`src/rtl/seg_scan_if.sv`:
```
// Display-readback bus: the multiplexed 7-seg lines being monitored plus the decoded frame results.
// The display driver side is the master; the decoder consumes the lines and produces the frame.
interface seg_scan_if #(
    parameter int DIGITS = 4
);
    logic [6:0]          Segmentos;
    logic [DIGITS-1:0]   Anodos;
    logic [4*DIGITS-1:0] Dato;
    logic                Valido;
    logic                Error;
    logic [DIGITS-1:0]   Invalidos;

    modport master (
        output Segmentos,
        output Anodos,
        input  Dato,
        input  Valido,
        input  Error,
        input  Invalidos
    );

    modport slave (
        input  Segmentos,
        input  Anodos,
        output Dato,
        output Valido,
        output Error,
        output Invalidos
    );
endinterface

```
`src/rtl/seg_scan_decoder.sv`:
```
// Monitors an active-low multiplexed 7-seg bus, debounces each digit dwell, decodes the segment
// pattern back to a hex nibble and publishes a full frame once every digit has been captured.
module seg_scan_decoder #(
    parameter int DIGITS        = 4,
    parameter int STABLE_CYCLES = 8,
    parameter int CNT_W         = 4
) (
    input  logic       Clk,
    input  logic       Reset,
    seg_scan_if.slave  bus
);
    localparam logic [CNT_W-1:0] CNT_MAX = CNT_W'(STABLE_CYCLES - 1);
    localparam logic [CNT_W-1:0] CNT_PRE = CNT_W'(STABLE_CYCLES - 2);

    typedef enum logic {
        ST_WAIT,
        ST_HELD
    } dwell_state_t;

    logic [6:0]          seg_s1_reg;
    logic [6:0]          seg_s2_reg;
    logic [6:0]          seg_prev_reg;
    logic [DIGITS-1:0]   an_s1_reg;
    logic [DIGITS-1:0]   an_s2_reg;
    logic [DIGITS-1:0]   an_prev_reg;

    logic [CNT_W-1:0]    cnt_reg;
    logic [CNT_W-1:0]    cnt_next;
    dwell_state_t        state_reg;
    dwell_state_t        state_next;

    logic                changed;
    logic [DIGITS-1:0]   an_low;
    logic                one_low;
    logic                capture;
    logic [DIGITS-1:0]   cap_vec;
    logic [4:0]          decoded;

    logic [3:0]          slot_reg [DIGITS];
    logic [DIGITS-1:0]   slot_inv_reg;
    logic [DIGITS-1:0]   mask_reg;
    logic [DIGITS-1:0]   mask_next;
    logic                publish;
    logic [4*DIGITS-1:0] frame;

    logic [4*DIGITS-1:0] dato_reg;
    logic                valido_reg;
    logic                error_reg;
    logic [DIGITS-1:0]   invalidos_reg;

    // Returns {invalid, nibble}; unknown patterns decode to nibble 0 with the invalid bit set.
    function automatic logic [4:0] decode_seg(input logic [6:0] pattern);
        logic [4:0] result;
        case (pattern)
            7'b1000000: result = 5'h00;
            7'b1111001: result = 5'h01;
            7'b0100100: result = 5'h02;
            7'b0110000: result = 5'h03;
            7'b0011001: result = 5'h04;
            7'b0010010: result = 5'h05;
            7'b0000010: result = 5'h06;
            7'b1111000: result = 5'h07;
            7'b0000000: result = 5'h08;
            7'b0011000: result = 5'h09;
            7'b0001000: result = 5'h0A;
            7'b0000011: result = 5'h0B;
            7'b1000110: result = 5'h0C;
            7'b0100001: result = 5'h0D;
            7'b0000110: result = 5'h0E;
            7'b0001110: result = 5'h0F;
            default:    result = 5'h10;
        endcase
        return result;
    endfunction

    // Two-stage synchronizer plus a one-cycle history of the synced bus for change detection.
    always_ff @(posedge Clk) begin
        if (Reset) begin
            seg_s1_reg   <= '1;
            seg_s2_reg   <= '1;
            seg_prev_reg <= '1;
            an_s1_reg    <= '1;
            an_s2_reg    <= '1;
            an_prev_reg  <= '1;
        end else begin
            seg_s1_reg   <= bus.Segmentos;
            seg_s2_reg   <= seg_s1_reg;
            seg_prev_reg <= seg_s2_reg;
            an_s1_reg    <= bus.Anodos;
            an_s2_reg    <= an_s1_reg;
            an_prev_reg  <= an_s2_reg;
        end
    end

    always_comb begin
        changed = (an_s2_reg != an_prev_reg) || (seg_s2_reg != seg_prev_reg);
        an_low  = ~an_s2_reg;
        one_low = (an_low != '0) && ((an_low & (an_low - DIGITS'(1))) == '0);
        decoded = decode_seg(seg_s2_reg);
    end

    always_comb begin
        cnt_next = cnt_reg;
        if (changed) begin
            cnt_next = '0;
        end else if (cnt_reg != CNT_MAX) begin
            cnt_next = cnt_reg + CNT_W'(1);
        end
    end

    always_ff @(posedge Clk) begin
        if (Reset) begin
            cnt_reg   <= '0;
            state_reg <= ST_WAIT;
        end else begin
            cnt_reg   <= cnt_next;
            state_reg <= state_next;
        end
    end

    // Capture fires on the edge where the counter reaches its saturation value, once per dwell.
    always_comb begin
        state_next = state_reg;
        capture    = 1'b0;
        if (changed) begin
            state_next = ST_WAIT;
        end else begin
            case (state_reg)
                ST_WAIT: begin
                    if (cnt_reg == CNT_PRE && one_low) begin
                        capture    = 1'b1;
                        state_next = ST_HELD;
                    end
                end
                ST_HELD: state_next = ST_HELD;
                default: state_next = ST_WAIT;
            endcase
        end
    end

    always_comb begin
        cap_vec   = capture ? an_low : '0;
        publish   = &mask_reg;
        mask_next = (publish ? '0 : mask_reg) | cap_vec;
    end

    always_ff @(posedge Clk) begin
        if (Reset) begin
            mask_reg     <= '0;
            slot_inv_reg <= '0;
            for (int i = 0; i < DIGITS; i++) begin
                slot_reg[i] <= 4'h0;
            end
        end else begin
            mask_reg <= mask_next;
            for (int i = 0; i < DIGITS; i++) begin
                if (cap_vec[i]) begin
                    slot_reg[i]     <= decoded[3:0];
                    slot_inv_reg[i] <= decoded[4];
                end
            end
        end
    end

    generate
        for (genvar gi = 0; gi < DIGITS; gi++) begin : g_frame
            assign frame[4*gi +: 4] = slot_reg[gi];
        end
    endgenerate

    always_ff @(posedge Clk) begin
        if (Reset) begin
            dato_reg      <= '0;
            valido_reg    <= 1'b0;
            error_reg     <= 1'b0;
            invalidos_reg <= '0;
        end else begin
            valido_reg <= publish;
            if (publish) begin
                dato_reg      <= frame;
                invalidos_reg <= slot_inv_reg;
                error_reg     <= |slot_inv_reg;
            end
        end
    end

    assign bus.Dato      = dato_reg;
    assign bus.Valido    = valido_reg;
    assign bus.Error     = error_reg;
    assign bus.Invalidos = invalidos_reg;

endmodule

```
`src/flat_wrapper.sv`:
```
// flat-port wrapper written by rule: the top's interface ports become plain ports
module seg_scan_decoder_flat 
#(
    parameter int DIGITS        = 4,
    parameter int STABLE_CYCLES = 8,
    parameter int CNT_W         = 4
)
  (Clk, Reset, bus_Segmentos, bus_Anodos, bus_Dato, bus_Valido, bus_Error, bus_Invalidos);
  seg_scan_if #(.DIGITS(DIGITS)) bus_i ();
  input  logic Clk;
  input  logic Reset;
  input wire logic [$bits(bus_i.Segmentos)-1:0] bus_Segmentos;
  input wire logic [$bits(bus_i.Anodos)-1:0] bus_Anodos;
  output wire logic [$bits(bus_i.Dato)-1:0] bus_Dato;
  output wire logic [$bits(bus_i.Valido)-1:0] bus_Valido;
  output wire logic [$bits(bus_i.Error)-1:0] bus_Error;
  output wire logic [$bits(bus_i.Invalidos)-1:0] bus_Invalidos;
  assign bus_i.Segmentos = bus_Segmentos;
  assign bus_i.Anodos = bus_Anodos;
  assign bus_Dato = bus_i.Dato;
  assign bus_Valido = bus_i.Valido;
  assign bus_Error = bus_i.Error;
  assign bus_Invalidos = bus_i.Invalidos;
  seg_scan_decoder #(.DIGITS(DIGITS), .STABLE_CYCLES(STABLE_CYCLES), .CNT_W(CNT_W)) u_core (.Clk(Clk), .Reset(Reset), .bus(bus_i));
endmodule
```
`config.mk`:
```
export PLATFORM = ihp-sg13g2
export DESIGN_NAME = seg_scan_decoder_flat
export DESIGN_NICKNAME = d
export VERILOG_FILES = /design/src/rtl/seg_scan_if.sv /design/src/rtl/seg_scan_decoder.sv /design/src/flat_wrapper.sv
export SDC_FILE = /design/constraint.sdc
export NUM_CORES = 1
export LEC_CHECK = 0
export ABC_AREA = 1
export BUFFER_PORTS_ARGS = -buffer_cell sg13g2_buf_2
export CORE_ASPECT_RATIO = 0.7
export CORE_UTILIZATION = 50
export DETAILED_ROUTE_END_ITERATION = 8
export GPL_ROUTABILITY_DRIVEN = 0
export PLACE_DENSITY = 0.77
export REMOVE_ABC_BUFFERS = 1
export SKIP_CTS_REPAIR_TIMING = 1
export SKIP_LAST_GASP = 1
export SYNTH_ARGS = -nofsm -noshare
export SYNTH_HDL_FRONTEND = slang
export SYNTH_SLANG_ARGS = --single-unit
```
`constraint.sdc`:
```
create_clock -name Clk -period 2.29 [get_ports Clk]
set_input_delay 0.458 -clock Clk [delete_from_list [all_inputs] [get_ports Clk]]
set_output_delay 0.458 -clock Clk [all_outputs]
set_load 0.01 [all_outputs]
```
==> results_dict.tcl, run 1 <==
set metrics [dict create \
    finalSetupViolCount 0 \
    drv_cap 0 \
    clkPwrFrac 0.310 \
    routed-via-count 2726 \
    die-area_um2 22940 \
    grt_start_max_net_pins 17 \
    p_sw_uw 442.4 \
    cts_max_level 4 \
    antenna_cells 0 \
    yosysUniqueCellTypes 23 \
    io_buffers 34 \
    stdcell_count 548 \
    row_count 25 \
    slew_violations 0 \
    wl_um 10090 \
    insertion_delay_ns 0.33 \
    dpl_worst_slack_ns 0.7566 \
    yosys.area_share.simple 0.2424 \
    yosysTopAreaCellShare 0.6115 \
    cp-endpoint "u_core.slot_reg[1][2]" \
    metal4WireLength_um 86 \
    synth.largest_area_cell "dfrbpq_1" \
    grt_pass1_vias 2902 \
    first_pass_iters 4 \
    first_iter_violations 99 \
    core_area_um2 13060 \
    setup_tns_ns 0 \
    p_seq_frac 0.660 \
    syn_inst 395 \
    path_clk_slew_ns 0.03 \
    die_w_um 173.7 \
    max_clock_freq_ghz 0.7601 \
    worstRegToRegCells 8 \
    violations "max-fanout violations" \
    drv_fanout 1 \
    outcome "finished with violations" \
    synth_area_um2 6730 \
    switching_share 0.1492 \
    relSlewSlack 0.8436 \
    arrival_ns 1.53 \
    ys_ff_latch 84 \
    track_usage 0.06428 \
    die_h_um 132.1 \
    vias_per_cell 4.974 \
    min_period_over_period 0.5745 \
    combPwrFrac 0.030 \
    skew_ns 0.002845 \
    p_leak_nw 346.1 \
    clock-sinks 84 \
    required_ns 2.51 \
    worstSetupEndpointType "flip-flop" \
    critPathLaunch "u_core.an_s2_reg[1]" \
    powerDensity_nw_per_um2 364.3 \
    cts.path.max_buffers 2 \
    syn_to_final_growth_pct 20.98 \
    hp-class "flip-flop to flip-flop" \
    synth_compound_area_frac 0.06606 \
    critPathMaxFanout 6 \
    drc_errors 0 \
    ys_warn_count 1 \
    cts_tree "done" \
    worstSetupPathType "flip-flop to flip-flop" \
    r2r-start "u_core.an_s2_reg[1]" \
    finish.utilization 0.6232 \
    rrSetupSlack_ns 0.97 \
    rsz0062_at_grt "false" \
    drive_gt1_frac 0.1223 \
    syn_avg_cell_area_um2 17.04 \
    setup_ws_ns 0.9744 \
    dpl.hpwl_um 7699 \
    wl_per_cell_um 18.41 \
    nets 551 \
    cts-root-buf "buf_4" \
    ir_drop_uv 14900 \
    ioPinCount 35 \
    metal3WireLength_um 4479 \
    synth-xor-area-share 0.02804 \
    tightest_slew_ns 0.3923 \
    antenna_found_initial 0 \
    regToRegEndpoint "u_core.slot_reg[1][2]" \
    grt_overflow 0 \
    fin_crit_ns 1.316 \
    internal-power_mw 2.523 \
    grt_first_pass_wirelength_um 17090 \
    synthMuxAreaShare 0 \
    seq_area_frac_synth 0.6115 \
    final_cell_mix "dfrbpq_1, tiehi, nand2_1, inv_1, buf_2" \
    ys_top_cells_by_area "dfrbpq_1, nand2_1, nand3_1, a21oi_1, nand2b_1" \
    cts_made_buffers 17 \
    metal2Wirelength_um 5525 \
    fill_cells 684 \
    dp_cells 519 \
    initial_core_util 0.5151 \
    synth_comb_area_leader "simple AND/OR/NAND/NOR gates" \
    finalHoldViolations 0 \
    ant_nets 0 \
    tap_cells 0 \
    critPathLaunchType "flip-flop" \
]
## per-layer routing
metal,GRT usage,part of all wire
Metal4,0.0002005,0.0085
Metal3,0.1004,0.44
Metal5,0,0
Metal2,0.1646,0.55
## critical path, stage by stage, from the launching register on
cell      delay, ns
dfrbpq_1       0.24
nand2_2        0.09
nor2_2         0.06
xnor2_1        0.10
nand2_1        0.11
nor2_2         0.12
nand3_1        0.30
nand3_1        0.11
nand2_1        0.05
## power groups by stage
stage / Combinational (mW) / Clock, mW / Sequential [mW]
final: 0.0879 / 0.919 / 1.96
after global routing: 0.102 / 1.00 / 1.96
after CTS: 0.0854 / 0.943 / 1.96
after detailed placement: 0.0850 / 0 / 1.98
after global placement: 0.0824 / 0 / 1.98
after floorplan: 0.0633 / 0 / 1.98
## metrics by stage
| step | hold slack [ns] | area, um^2 | total power [mW] |
|---|---|---|---|
| floorplan | 0.2526 | 7230 | 2.039 |
| global placement | 0.2540 | 7684 | 2.060 |
| detailed placement | 0.2574 | 7684 | 2.063 |
| CTS | 0.2639 | 8141 | 2.986 |
| global route | 0.2446 | 8141 | 3.063 |
| finish | 0.2646 | 8141 | 2.966 |
## cells in the mapped netlist
cell type	count
and2_1	2
nand2_1	82
tiehi	1
dfrbpq_1	84
nand2b_1	26
nand3b_1	1
buf_1	12
nor2_2	6
nor3_2	6
o21ai_1	21
xor2_1	3
inv_8	1
nor2_1	21
nor3_1	8
a21oi_1	28
nand3_1	33
xnor2_1	10
nor2b_1	4
nor2b_2	1
nand2_2	2
buf_4	1
nand4_1	1
inv_1	41
## how the worst min path moves through the flow
stage | startpoint | end | slack (ns) | depth (start not counted)
floorplan | u_core.an_s1_reg[0] | u_core.an_s2_reg[0] | 0.25 | 1
global placement | u_core.seg_s1_reg[3] | u_core.seg_s2_reg[3] | 0.25 | 1
detailed placement | u_core.seg_s1_reg[3] | u_core.seg_s2_reg[3] | 0.26 | 1
CTS | bus_Segmentos[0] | u_core.seg_s1_reg[0] | 0.26 | 2
global route | bus_Segmentos[0] | u_core.seg_s1_reg[0] | 0.24 | 2
finish | u_core.seg_s1_reg[6] | u_core.seg_s2_reg[6] | 0.26 | 1
## final cells by class
cell class	instances	area, um^2	share of cell area
Clock buffer	17	391.9	0.04814
Clock inverter	12	65.32	0.008023
Inverter	42	241.3	0.02964
Multi-Input combinational cell	255	2264	0.2781
Sequential cell	84	4115	0.5055
Tie cell	84	609.6	0.07488
Timing Repair Buffer	54	453.6	0.05572
## kinds of logic (layout without fill, tap and decap cells)
| logic type | after synthesis | after routing |
|---|---|---|
| AOI/OAI and AO/OA | 49 | 49 |
| xor gates and xnor gates | 13 | 13 |
| buffers and inverters | 55 | 125 |
| DFF | 84 | 84 |
| other | 1 | 84 |
| and+or+nand+nor | 193 | 193 |
Power figures use the tool's default switching activity.
==> run 2: changes to the inputs <==
--- a/config.mk
+++ b/config.mk
@@ -11,7 +11,7 @@
 export CORE_UTILIZATION = 50
 export DETAILED_ROUTE_END_ITERATION = 8
 export GPL_ROUTABILITY_DRIVEN = 0
-export PLACE_DENSITY = 0.77
+export PLACE_DENSITY = 0.8
 export REMOVE_ABC_BUFFERS = 1
 export SKIP_CTS_REPAIR_TIMING = 1
 export SKIP_LAST_GASP = 1
==> constraint.sdc (replaced) <==
create_clock -name Clk -period 1.2 [get_ports Clk]
set_input_delay 0.24 -clock Clk [delete_from_list [all_inputs] [get_ports Clk]]
set_output_delay 0.24 -clock Clk [all_outputs]
set_load 0.01 [all_outputs]
==> results_dict.tcl, run 2 (synthesis results as in run 1) <==
set metrics [dict create \
    core_area_um2 13060 \
    antenna_found_initial 0 \
    die_w_um 173.7 \
    metal4WireLength_um 346 \
    hp-start "bus_Segmentos[5]" \
    grt_pass1_vias 2884 \
    wl_um 10360 \
    outcome "finished with violations" \
    rrSetupSlack_ns 0.05 \
    clock-sinks 84 \
    antenna_cells 0 \
    slew_violations 0 \
    setup_ws_ns 0.04708 \
    cts_tree "done" \
    row_count 25 \
    dpl.hpwl_um 7919 \
    drv_fanout 1 \
    cpPeakStageDelay_ns 0.19 \
    worstSetupPathType "flip-flop to flip-flop" \
    tap_cells 0 \
    fill_cells 658 \
    io_buffers 34 \
    die_h_um 132.1 \
    holdWs_ns 0.06435 \
    vias_per_cell 4.986 \
    regToRegEndpoint "u_core.slot_reg[3][3]" \
    drv_cap 0 \
    path_clk_slew_ns 0.03 \
    cp_cell_sequence "buf_2, inv_1, nand3_1, nand2b_1, nand2_1, nor2_1, nand2_1, buf_2, nand2_1, nand2_1" \
    min_period_over_period 0.9608 \
    final_cell_mix "tiehi, nand2_1, dfrbpq_1, inv_1, buf_2" \
    metal3WireLength_um 4492 \
    syn_to_final_growth_pct 25.78 \
    skew_ns 0.007680 \
    stdcell_count 569 \
    holdPathStages 2 \
    initial_core_util 0.5151 \
    power.total_mw 5.682 \
    setup_tns_ns 0 \
    required_ns 1.41 \
    r2r-start "u_core.seg_s2_reg[2]" \
    dpl_worst_slack_ns 0.03105 \
    dpl_cell_area_um2 7829 \
    violations "max-fanout violations" \
    crit_buf_inv 3 \
    first_iter_violations 161 \
    insertion_delay_ns 0.33 \
    nets 572 \
    p_leak_nw 333.6 \
    grt_first_pass_wirelength_um 16460 \
    wl_per_cell_um 18.21 \
    cp_top_family "simple AND/OR/NAND/NOR gates" \
    finalSetupViolCount 0 \
    drc_errors 0 \
    worstSetupEndpointType "flip-flop" \
    track_usage 0.06204 \
    finish.utilization 0.6479 \
    routed-via-count 2837 \
    powerDensity_nw_per_um2 671.3 \
    hp-class "primary input to flip-flop" \
    dp_cells 529 \
    cts_made_buffers 17 \
    cts.path.max_buffers 2 \
    cpMaxStageDelayCell "dfrbpq_2" \
    grt_overflow 0 \
    first_pass_iters 4 \
    fin_crit_ns 1.153 \
    grt_start_max_net_pins 17 \
    drive_gt1_frac 0.1951 \
    arrival_ns 1.36 \
    relSlewSlack 0.8702 \
    ir_drop_uv 16430 \
    critPathMaxFanout 4 \
    final_area_um2 8464 \
    finalHoldViolations 0 \
    cts_max_level 4 \
    worstRegToRegCells 10 \
    max_clock_freq_ghz 0.8674 \
    die-area_um2 22940 \
    metal2Wirelength_um 5482 \
    ant_nets 0 \
    critPathLaunchType "flip-flop" \
    crit_top_cell "nand2_1" \
    cts-root-buf "buf_4" \
    tightest_slew_ns 0.3254 \
    ioPinCount 35 \
    final_common_cell "tiehi" \
    rsz0062_at_grt "true" \
    holdPathEnd "u_core.seg_s1_reg[5]" \
]
run 2: final cells by class:
| cell class | count | area, um^2 | area share |
|---|---|---|---|
| Multi-Input combinational cell | 255 | 2308 | 0.2727 |
| Clock inverter | 12 | 65.32 | 0.007717 |
| Timing Repair Buffer | 75 | 711.2 | 0.08403 |
| Inverter | 42 | 243.1 | 0.02872 |
| Tie cell | 84 | 609.6 | 0.07203 |
| Sequential cell | 84 | 4135 | 0.4885 |
| Clock buffer | 17 | 391.9 | 0.04630 |
run 2: metal layers:
layer,global-route usage,share of wire,vias up
Metal1,-,-,1577
Metal2,0.1504,0.53,1209
Metal3,0.1020,0.43,48
Metal4,0.001804,0.033,3
Metal5,0,0.0037,-
run 2: how the worst max path moves through the flow:
| stage | start | to | slack (ns) | cells past startpoint |
|---|---|---|---|---|
| 2_1_floorplan | u_core.mask_reg[3] | bus_Dato[0] | -0.62 | 3 |
| 3_3_place_gp | u_core.seg_s2_reg[2] | u_core.slot_reg[3][3] | 0.02 | 8 |
| 3_5_place_dp | u_core.an_s2_reg[2] | u_core.slot_reg[2][3] | 0.03 | 8 |
| 4_1_cts | u_core.an_s2_reg[2] | u_core.slot_reg[2][3] | 0.02 | 8 |
| 5_1_grt | u_core.seg_s2_reg[2] | u_core.slot_reg[3][3] | -0.03 | 10 |
| 6_report | u_core.seg_s2_reg[2] | u_core.slot_reg[3][3] | 0.05 | 10 |
run 2: power breakdown:
part	internal, mW	switching [mW]
combinational	0.0764	0.112
clock	1.03	0.716
sequential	3.73	0.0176
total	4.84	0.846
==> run 3: changes to the inputs <==
--- a/config.mk
+++ b/config.mk
@@ -7,11 +7,12 @@
 export LEC_CHECK = 0
 export ABC_AREA = 1
 export BUFFER_PORTS_ARGS = -buffer_cell sg13g2_buf_2
+export CAP_MARGIN = 5
 export CORE_ASPECT_RATIO = 0.7
 export CORE_UTILIZATION = 50
 export DETAILED_ROUTE_END_ITERATION = 8
 export GPL_ROUTABILITY_DRIVEN = 0
-export PLACE_DENSITY = 0.8
+export PLACE_DENSITY = 0.77
 export REMOVE_ABC_BUFFERS = 1
 export SKIP_CTS_REPAIR_TIMING = 1
 export SKIP_LAST_GASP = 1
==> constraint.sdc (replaced) <==
create_clock -name Clk -period 1.3 [get_ports Clk]
set_input_delay 0.26 -clock Clk [delete_from_list [all_inputs] [get_ports Clk]]
set_output_delay 0.26 -clock Clk [all_outputs]
set_load 0.01 [all_outputs]
==> results_dict.tcl, run 3 (synthesis results as in run 1) <==
set metrics [dict create \
    outcome "finished with violations" \
    violations "max-fanout violations" \
    ant_nets 0 \
    slew_violations 0 \
    powerDensity_nw_per_um2 633.6 \
    dp_cells 530 \
    r2r-start "u_core.an_s2_reg[1]" \
    critPathLaunchType "flip-flop" \
    nets 562 \
    p_sw_uw 786.5 \
    holdPathStages 2 \
    p_seq_frac 0.659 \
    core_area_um2 13060 \
    die_w_um 173.7 \
    worstRegToRegCells 9 \
    drv_cap 0 \
    p_leak_nw 342.0 \
    routed-via-count 2782 \
    tap_cells 0 \
    hp-start "bus_Segmentos[5]" \
    skew_ns 0.003386 \
    track_usage 0.06204 \
    use_metal2 0.1560 \
    die-area_um2 22940 \
    tightest_slew_ns 0.2086 \
    holdPathEnd "u_core.seg_s1_reg[5]" \
    initial_core_util 0.5151 \
    die_h_um 132.1 \
    vias_per_cell 4.977 \
    top_usage_layer "Metal2" \
    arrival_ns 1.42 \
    path_clk_slew_ns 0.03 \
    internal-power_mw 4.453 \
    switching_share 0.1501 \
    cts_max_level 4 \
    stdcell_count 559 \
    grtUsagemetal3 0.09919 \
    cts-root-buf "buf_4" \
    dpl.hpwl_um 7563 \
    grt_overflow 0 \
    min_period_over_period 0.9226 \
    wl_um 9909 \
    drc_errors 0 \
    metal4_usage 0 \
    cts.path.max_buffers 2 \
    final_cell_mix "tiehi, nand2_1, dfrbpq_1, inv_1, buf_2" \
    critPathMaxFanout 6 \
    cts_tree "done" \
    antenna_found_initial 0 \
    regToRegEndpoint "u_core.slot_reg[1][2]" \
    max_clock_freq_ghz 0.8338 \
    io_buffers 34 \
    wl_per_cell_um 17.73 \
    drive_gt1_frac 0.1431 \
    ir_drop_uv 19510 \
    antenna_cells 0 \
    insertion_delay_ns 0.34 \
    clkPwrFrac 0.310 \
    grt_start_max_net_pins 17 \
    drv_fanout 1 \
    final_common_cell "tiehi" \
    grt_first_pass_wirelength_um 16240 \
    finalHoldViolations 0 \
    relSlewSlack 0.9168 \
    grt_pass1_vias 2856 \
    clock-sinks 84 \
    cts_made_buffers 17 \
    dpl_cell_area_um2 7784 \
    holdWs_ns 0.07889 \
    ioPinCount 35 \
    worstSetupEndpointType "flip-flop" \
    combPwrFrac 0.031 \
    first_pass_iters 4 \
    power.total_mw 5.240 \
    required_ns 1.52 \
    first_iter_violations 132 \
    rrSetupSlack_ns 0.10 \
    worstSetupPathType "flip-flop to flip-flop" \
    row_count 25 \
    rsz0062_at_grt "true" \
    syn_to_final_growth_pct 22.89 \
    fin_crit_ns 1.199 \
    hp-class "primary input to flip-flop" \
    finalSetupViolCount 0 \
    final_area_um2 8270 \
]
==> run 3: changes by cell type in the layout (fill, tap and decap cells not counted), moves of 4 or more <==
cell / change
dfrbpq_1: +8
nand2_2: -4
dfrbpq_2: -8
nand2_1: +4
buf_4: -4
buf_2: -9
buf_1: +5
==> run 3: per-layer routing <==
layer	wire, um	part of all wire
Metal2	5216	0.53
Metal3	4497	0.45
Metal4	175	0.018
Metal5	20	0.0020
==> run 3: worst max-delay path by stage <==
stage / startpoint / end / depth (start not counted)
finish: u_core.an_s2_reg[1] / u_core.slot_reg[1][2] / 9
global route: u_core.an_s2_reg[0] / u_core.slot_reg[1][2] / 9
CTS: u_core.an_s2_reg[0] / u_core.slot_inv_reg[1] / 8
detailed placement: u_core.an_s2_reg[1] / u_core.slot_reg[2][2] / 8
global placement: u_core.an_s2_reg[2] / u_core.slot_inv_reg[1] / 8
floorplan: u_core.mask_reg[3] / bus_Dato[0] / 3
==> run 3: stage by stage <==
stage / util / TNS, ns / setup slack, ns
2_1_floorplan: - / -13.14 / -0.5233
3_3_place_gp: 0.5958 / 0 / 0.1512
3_5_place_dp: 0.5958 / 0 / 0.1164
4_1_cts: 0.6308 / 0 / 0.09999
5_1_grt: 0.6331 / -0.01115 / -0.01108
6_report: 0.6331 / 0 / 0.1006
==> run 3: critical path, stage by stage (launching register included) <==
cell and delay (ns):
dfrbpq_1 0.23, nand2_2 0.09, nor2_2 0.07, xnor2_1 0.11, nand2_1 0.10, nor2_2 0.10, nand3_1 0.11, buf_1 0.16
nand3_1 0.07, nand2_1 0.05
==> run 3: power groups by stage <==
| stage | Clock [mW] | Combinational (mW) | Sequential [mW] |
|---|---|---|---|
| 2_1_floorplan | 0 | 0.112 | 3.48 |
| 3_3_place_gp | 0 | 0.153 | 3.48 |
| 3_5_place_dp | 0 | 0.156 | 3.48 |
| 4_1_cts | 1.67 | 0.157 | 3.45 |
| 5_1_grt | 1.79 | 0.185 | 3.45 |
| 6_report | 1.63 | 0.162 | 3.45 |
==> run 3: area by class of cell <==
cell class | instances | area, um^2
clock buffers | 17 | 391.9
clock inverters | 12 | 65.32
fillers | 672 | 4794
inverters | 42 | 241.3
multi-input cells | 255 | 2281
flip-flops and latches | 84 | 4121
tie cells | 84 | 609.6
repair buffers | 65 | 560.7
